$ cat config.mk
export PLATFORM = asap7
export DESIGN_NAME = mem_port_arbiter
export DESIGN_NICKNAME = d
export VERILOG_FILES = /design/src/rtl/mem_port_arbiter.sv
export SDC_FILE = /design/constraint.sdc
export NUM_CORES = 1
export LEC_CHECK = 0
export BUFFER_PORTS_ARGS = -buffer_cell BUFx2_ASAP7_75t_R
export CORE_UTILIZATION = 48
export CORNER = BC
export DETAILED_ROUTE_END_ITERATION = 6
export PLACE_DENSITY_LB_ADDON = 0.12
export SYNTH_ARGS = -nofsm -noshare
export SYNTH_HDL_FRONTEND = slang
export SYNTH_SLANG_ARGS = --single-unit
$ cat constraint.sdc
# times in ps, capacitances in fF
create_clock -name clk -period 360 [get_ports clk]
set_input_delay 72 -clock clk [delete_from_list [all_inputs] [get_ports clk]]
set_output_delay 72 -clock clk [all_outputs]
set_load 5 [all_outputs]
$ cat src/rtl/mem_port_arbiter.sv
// Arbitrates one single-port memory between the CPU fetch and data ports.
// One access is in flight at a time; completion is signalled by a registered one-cycle ready pulse.
module mem_port_arbiter #(
   parameter int ALEN         = 32,
   parameter int XLEN         = 32,
   parameter int MEM_LATENCY  = 2,
   parameter int STARVE_LIMIT = 4
) (
   input  logic            clk,
   input  logic            rst,
   input  logic            if_req,
   input  logic [ALEN-1:0] if_addr,
   output logic [31:0]     if_rdata,
   output logic            if_ready,
   input  logic            d_req,
   input  logic            d_we,
   input  logic [ALEN-1:0] d_addr,
   input  logic [XLEN-1:0] d_wdata,
   input  logic [3:0]      d_be,
   output logic [XLEN-1:0] d_rdata,
   output logic            d_ready,
   output logic            mem_req,
   output logic            mem_we,
   output logic [ALEN-1:0] mem_addr,
   output logic [XLEN-1:0] mem_wdata,
   output logic [3:0]      mem_be,
   input  logic [XLEN-1:0] mem_rdata,
   output logic            busy
);

   typedef enum logic [1:0] {
      IDLE = 2'd0,
      WAIT = 2'd1,
      RESP = 2'd2
   } state_t;

   localparam logic [3:0] LAT        = 4'(MEM_LATENCY);
   localparam logic [3:0] STARVE_MAX = 4'(STARVE_LIMIT);

   state_t     state_r;
   state_t     state_s;
   logic [3:0] cnt_r;
   logic [3:0] streak_r;
   logic       owner_r;
   logic       issue_d_s;
   logic       issue_f_s;

   // Arbitration: data wins unless a waiting fetch has been starved long enough.
   always_comb begin
      issue_d_s = 1'b0;
      issue_f_s = 1'b0;
      if (rst && state_r == IDLE) begin
         if (d_req && (!if_req || streak_r < STARVE_MAX)) begin
            issue_d_s = 1'b1;
         end else if (if_req) begin
            issue_f_s = 1'b1;
         end else begin
            issue_d_s = 1'b0;
         end
      end else begin
         issue_f_s = 1'b0;
      end
   end

   // Memory-side drive, active only in the issue cycle.
   always_comb begin
      mem_req   = 1'b0;
      mem_we    = 1'b0;
      mem_be    = 4'b0000;
      mem_addr  = {ALEN{1'b0}};
      mem_wdata = {XLEN{1'b0}};
      if (issue_d_s) begin
         mem_req   = 1'b1;
         mem_we    = d_we;
         mem_be    = d_be;
         mem_addr  = d_addr;
         mem_wdata = d_wdata;
      end else if (issue_f_s) begin
         mem_req   = 1'b1;
         mem_be    = 4'b1111;
         mem_addr  = if_addr;
      end else begin
         mem_req   = 1'b0;
      end
   end

   // Next-state logic; writes skip WAIT because nothing comes back.
   always_comb begin
      state_s = state_r;
      case (state_r)
         IDLE: begin
            if (issue_d_s) begin
               state_s = d_we ? RESP : WAIT;
            end else if (issue_f_s) begin
               state_s = WAIT;
            end else begin
               state_s = IDLE;
            end
         end
         WAIT: begin
            if (cnt_r == LAT) begin
               state_s = RESP;
            end else begin
               state_s = WAIT;
            end
         end
         RESP:    state_s = IDLE;
         default: state_s = IDLE;
      endcase
   end

   // State register, latency/streak counters, read-data capture and ready pulses.
   always_ff @(posedge clk) begin
      if (!rst) begin
         state_r  <= IDLE;
         cnt_r    <= 4'd0;
         streak_r <= 4'd0;
         owner_r  <= 1'b0;
         if_rdata <= 32'd0;
         d_rdata  <= {XLEN{1'b0}};
         if_ready <= 1'b0;
         d_ready  <= 1'b0;
      end else begin
         state_r  <= state_s;
         if_ready <= 1'b0;
         d_ready  <= 1'b0;
         case (state_r)
            IDLE: begin
               if (issue_d_s) begin
                  owner_r <= 1'b1;
                  cnt_r   <= 4'd1;
                  d_ready <= d_we;
                  if (!if_req) begin
                     streak_r <= 4'd0;
                  end else if (streak_r < STARVE_MAX) begin
                     streak_r <= streak_r + 4'd1;
                  end else begin
                     streak_r <= streak_r;
                  end
               end else if (issue_f_s) begin
                  owner_r  <= 1'b0;
                  cnt_r    <= 4'd1;
                  streak_r <= 4'd0;
               end else begin
                  cnt_r <= 4'd0;
               end
            end
            WAIT: begin
               if (cnt_r == LAT) begin
                  if (owner_r) begin
                     d_rdata <= mem_rdata;
                     d_ready <= 1'b1;
                  end else begin
                     if_rdata <= mem_rdata[31:0];
                     if_ready <= 1'b1;
                  end
               end else begin
                  cnt_r <= cnt_r + 4'd1;
               end
            end
            RESP:    cnt_r <= 4'd0;
            default: cnt_r <= 4'd0;
         endcase
      end
   end

   assign busy = (state_r != IDLE);

endmodule

==> flow_summary_export.csv, run 1 <==
group,metric,value,unit
critical_path,cp_max_fo,52,
critical_path,slowest_delay,57,ps
die,die_h,12.58,um
logic_synthesis,syn_area,53.73,um^2
route,routed_via_density,6.806,
sta,finalSetupViolCount,0,
sta,fin_crit_sh,94.12,%
critical_path,reg2reg_depth,4,
grt,grt_max_degree,76,
route,wl,1596,um
sta,finalMaxSlewViolations,0,
logic_synthesis,synth_area_leader_cell,"DFFHQNx1",
critical_path,startpoint_type,"flip-flop",
finish,finalCoreUtilization,69.35,%
sta,timing.hold.ws,41.87,ps
die,io_pins,274,
logic_synthesis,synth_area_per_cell,0.1249,um^2
clock_tree,clkLatencyLatePin,48,ps
route,num_vias,5179,
critical_path,critical_path_class,"flip-flop to primary output",
logic_synthesis,postSynthCellCount,430,
pwr,leakage,51.70,nW
outcome,outcome,"completed",
die,fp-row-count,38,
logic_synthesis,syn-num-nets,567,
critical_path,worstPathCellList,"AND3x2, OA211x2, BUFx6f, AO22x1, BUFx2",
sta,layout_min_cycle_time,338.8,ps
clock_tree,cts.reportedPaths.clkPinSlew,31,ps
logic_synthesis,synth_top_area_share,41.25,%
route,drc,0,
grt,overflow,0,
critical_path,cp.arrival,267,ps
logic_synthesis,seq_area_frac_synth,41.25,%
clock_tree,hold_buffers,0,
die,die_w,12.58,um
die,initial_core_util,49.73,%
critical_path,crit_path_end_kind,"primary output",
critical_path,required,288,ps
sta,finalHoldViolations,0,
logic_synthesis,synthDistinctLibCells,25,
finish,nNetsFinal,817,
sta,fmax,2951,MHz
finish,n_antenna_cell,0,
sta,finClkSkew,4.270,ps
route,antenna_left,0,
run,drv_cap,0,
clock_tree,cts_root_buf,"BUFx2",
clock_tree,cts_buffers,9,
logic_synthesis,ys_seq_elements,76,
logic_synthesis,yosysWarningCount,1,
sta,rsz0062_at_grt,"false",
placed_design,gp_congestion,0.5606,
clock_tree,clk_path_buf_depth,2,
worst_hold_path,worstHoldPathCells,2,
finish,syn_to_final_growth,39.46,%
sta,worst_pin_slew,136.3,ps
pwr,power_density,10210,mW/mm^2
logic_synthesis,synthTopCellsByArea,"DFFHQNx1 (41%), OA211x2 (15%), AO21x1 (12%)",
placed_design,hpwl,1221,um
route,drtIter0Drc,139,
sta,tns,0,ps
pwr,max-vdd-ir-drop,3.984,mV
die,die-area,158.2,um^2
finish,drive_above_1_share,59.42,%
clock_tree,post_cts_resized,0,
clock_tree,tritoncts,"done",
placed_design,portBuffers,273,
route,dr.pass1.iters,3,
grt,grt_pass1_wl,2468,um
route,wl_per_cell,2.097,um
clock_tree,htree_levels,3,
sta,maxSlewHeadroom,57.39,%
worst_hold_path,worstHoldPathType,"primary input to flip-flop",
clock_tree,cts_setup_buffers,0,
clock_tree,cts_sinks,76,
grt,first_global_vias,4884,
critical_path,slowest_stage,"DFFHQNx1",
die,core-area,108.0,um^2
grt,track_usage,11.89,%
==> cells in the final DEF, fill, tap and decap left out <==
cell | synthesis | routed
OAI21x1 | 1 | 1
BUFx3 | 0 | 4
INVx3 | 0 | 2
AND3x2 | 1 | 1
INVx1 | 79 | 79
AO22x1 | 32 | 32
AO21x1 | 74 | 74
BUFx2 | 31 | 283
BUFx6f | 7 | 1
INVx2 | 1 | 1
AND2x2 | 37 | 37
BUFx4f | 1 | 1
OR3x1 | 1 | 1
OR2x2 | 1 | 1
XNOR2x2 | 1 | 1
DFFHQNx1 | 76 | 76
AND5x2 | 1 | 1
NAND2x2 | 2 | 2
AOI211x1 | 1 | 1
AOI21x1 | 1 | 1
XOR2x2 | 1 | 1
OR4x1 | 1 | 1
AND5x1 | 2 | 2
INVx6 | 0 | 1
BUFx24 | 0 | 2
OA211x2 | 68 | 68
NAND2x1 | 4 | 4
AND3x1 | 5 | 5
AND4x1 | 1 | 1
==> synthesized netlist by cell type <==
library cell / instances
AND3x1: 5
BUFx2: 31
NAND2x2: 2
AOI21x1: 1
AND5x1: 2
XNOR2x2: 1
AND3x2: 1
OR3x1: 1
AOI211x1: 1
INVx1: 79
OR2x2: 1
OAI21x1: 1
AND5x2: 1
INVx2: 1
AO21x1: 74
AO22x1: 32
AND4x1: 1
AND2x2: 37
BUFx4f: 1
OA211x2: 68
DFFHQNx1: 76
NAND2x1: 4
BUFx6f: 7
XOR2x2: 1
OR4x1: 1
==> through the flow <==
stage          std cells  cell area [um^2]  power, mW  worst slack (ps)
2_1_floorplan        430             53.73     0.4690             96.08
3_3_place_gp         745             72.94     0.5337             58.02
3_5_place_dp         745             72.94     0.5345             54.37
4_1_cts              761             74.93     0.7658             26.41
5_1_grt              761             74.93     0.7829             12.23
6_report             761             74.93     0.7650             21.17
==> metal layers <==
metal / wire length [um] / global-route usage [%] / vias to the layer above
M4: 222 / 5.942 / 177
M1: - / - / 1972
M2: 575 / 26.25 / 2534
M3: 643 / 20.15 / 494
M7: 0 / 0 / -
M5: 155 / 6.896 / 2
M6: 0 / 0 / 0
==> cells by family after synthesis <==
kind of cell / synth area share, %
compound gates: 35.39
xor+xnor: 0.5970
buf+inv: 12.86
flops: 41.25
simple gates: 9.905
==> state kept, by name (all words and copies together), names as in the netlist <==
| signal | count |
|---|---|
| state_r | 2 |
| streak_r | 3 |
| if_rdata | 32 |
| d_ready | 1 |
| cnt_r | 4 |
| owner_r | 1 |
| if_ready | 1 |
| d_rdata | 32 |
==> cell type report <==
type / count / area, um^2
repair buffers: 278 / 20.40
flip-flops and latches: 76 / 22.16
fillers: 579 / 33.11
clock inverters: 3 / 0.2624
multi-input cells: 235 / 24.65
clock buffers: 13 / 1.720
inverters: 80 / 3.514
well taps: 76 / 2.216
==> where the power goes <==
part | internal (mW) | total [mW] | switching, mW | leakage, nW
Clock | 0.123 | 0.244 | 0.120 | 1.63
Sequential | 0.329 | 0.333 | 0.00424 | 12.5
Combinational | 0.0819 | 0.189 | 0.107 | 37.5
==> path summary, 6_finish.rpt <==
path	from	end	slack, ps
max	state_r[1]	mem_addr[13]	21
min reg2reg	streak_r[2]	streak_r[2]	49
max reg2reg	owner_r	d_rdata[18]	95
min	mem_rdata[0]	d_rdata[0]	42
==> worst max-delay path, delay by kind of cell, from the launching register on <==
kind	cells	cell delay [ps]
DFF	1	57
buffers and inverters	2	47
AOI/OAI and AO/OA	2	67
and+or+nand+nor	1	32
Power figures use the tool's default switching activity.
==> run 2, diff against run 1 <==
- CORE_UTILIZATION: 48 -> 35
- GPL_ROUTABILITY_DRIVEN: default -> 0
==> flow_summary_export.csv, run 2 (same netlist as run 1, synthesis figures left out) <==
group,metric,value,unit
outcome,outcome,"completed",
critical_path,critical_path_class,"flip-flop to primary output",
sta,finalSetupViolCount,0,
clock_tree,cts_setup_buffers,0,
die,initial_core_util,35.92,%
critical_path,cp_max_fo,54,
route,wl_m4,208,um
grt,overflow,0,
finish,final_cell_mix,"BUFx2 (273), INVx1 (79), DFFHQNx1 (76)",
clock_tree,cts.reportedPaths.clkPinSlew,18,ps
worst_hold_path,worstHoldPathType,"primary input to flip-flop",
critical_path,crit_path_end_kind,"primary output",
clock_tree,tritoncts,"done",
placed_design,portBuffers,273,
route,wl_m2,634,um
grt,track_usage,9.820,%
clock_tree,cts_buffers,9,
route,drc,0,
pwr,leakage,52.17,nW
sta,rsz0062_at_grt,"false",
die,core-area,149.6,um^2
placed_design,hpwl,1307,um
pwr,max-vdd-ir-drop,2.461,mV
route,wl_per_cell,2.233,um
clock_tree,clkLatencyLatePin,47,ps
route,antenna_left,0,
grt,grt_pass1_wl,2573,um
clock_tree,hold_buffers,0,
sta,maxSlewHeadroom,61.17,%
placed_design,place_ws,52.74,ps
route,num_vias,5065,
clock_tree,clk_path_buf_depth,2,
route,wl_m3,707,um
die,die_w,14.39,um
finish,syn_to_final_growth,40.87,%
sta,finalHoldViolations,0,
route,wl,1726,um
sta,fin_crit_sh,93.55,%
sta,finClkSkew,2.441,ps
finish,final_common_cell,"BUFx2",
finish,top_regs,"d_rdata (32), if_rdata (32), cnt_r (4)",
grt,grt_max_degree,76,
sta,setup_slack,23.22,ps
finish,drive_above_1_share,59.30,%
sta,layout_min_cycle_time,336.8,ps
critical_path,cp.arrival,265,ps
die,die_h,14.39,um
sta,worst_pin_slew,124.3,ps
sta,tns,0,ps
route,routed_via_density,6.552,
die,fp-row-count,45,
route,dr.pass1.iters,4,
run,drv_cap,0,
die,die-area,207.0,um^2
pwr,power_density,10680,mW/mm^2
clock_tree,htree_levels,3,
finish,nNetsFinal,817,
clock_tree,cts_sinks,76,
critical_path,required,288,ps
finish,nFillCells,794,
sta,finalMaxSlewViolations,0,
finish,n_antenna_cell,0,
clock_tree,cts_root_buf,"BUFx4",
route,drtIter0Drc,127,
clock_tree,post_cts_resized,0,
sta,fmax,2969,MHz
grt,first_global_vias,4782,
die,io_pins,274,
critical_path,startpoint_type,"flip-flop",
[run 2: cell count changes in the layout (fill, tap and decap cells not counted), sizes merged]
cell / previous run / this run
INV: 83 / 81
[run 2: where the power goes]
group / internal (mW) / leakage [nW] / switching [mW]
combinational: 0.0819 / 37.5 / 0.108
sequential: 0.329 / 12.5 / 0.00421
clock: 0.172 / 2.10 / 0.113
total: 0.583 / 52.2 / 0.225
[run 2: path summary, 6_finish.rpt]
kind | from | endpoint | slack, ps | depth (start not counted)
min reg2reg | streak_r[2] | streak_r[2] | 48 | 1
max reg2reg | cnt_r[0] | d_rdata[12] | 113 | 5
max | state_r[1] | mem_wdata[8] | 23 | 5
min | mem_rdata[13] | d_rdata[13] | 43 | 2
[run 2: layer usage]
layer | part of all wire (%) | GRT usage [%]
M7 | 0 | 0
M6 | 0 | 0
M5 | 10 | 5.803
M4 | 12 | 5.665
M3 | 41 | 17.10
M2 | 37 | 20.21
[run 2: critical path, cell delays in order (launching register included)]
cell and delay (ps):
DFFHQNx1 55, AND3x2 32, OA211x2 40, BUFx6f 29, AND2x2 23, BUFx2 20
[run 2: cell type report]
class                      count  area [um^2]  share of cell area (%)
timing repair buffer         278        20.40                   26.95
clock buffer                  13        2.260                   2.986
inverter                      80        3.514                   4.643
multi-input combinational    235        24.65                   32.58
tap                           90        2.624                   3.468
sequential                    76        22.16                   29.28
clock inverter                 1      0.07290                 0.09632
[run 2: per-stage QoR]
step / cell area, um^2 / std cells / power [mW] / hold WS, ps / utilization (%)
2_1_floorplan: 53.73 / 430 / 0.4690 / 44.91 / -
3_3_place_gp: 73.35 / 759 / 0.5355 / 47.41 / 49.04
3_5_place_dp: 73.35 / 759 / 0.5362 / 47.09 / 49.04
4_1_cts: 75.68 / 773 / 0.8129 / 41.90 / 50.59
5_1_grt: 75.68 / 773 / 0.8294 / 39.48 / 50.59
6_report: 75.68 / 773 / 0.8086 / 43.42 / 50.59
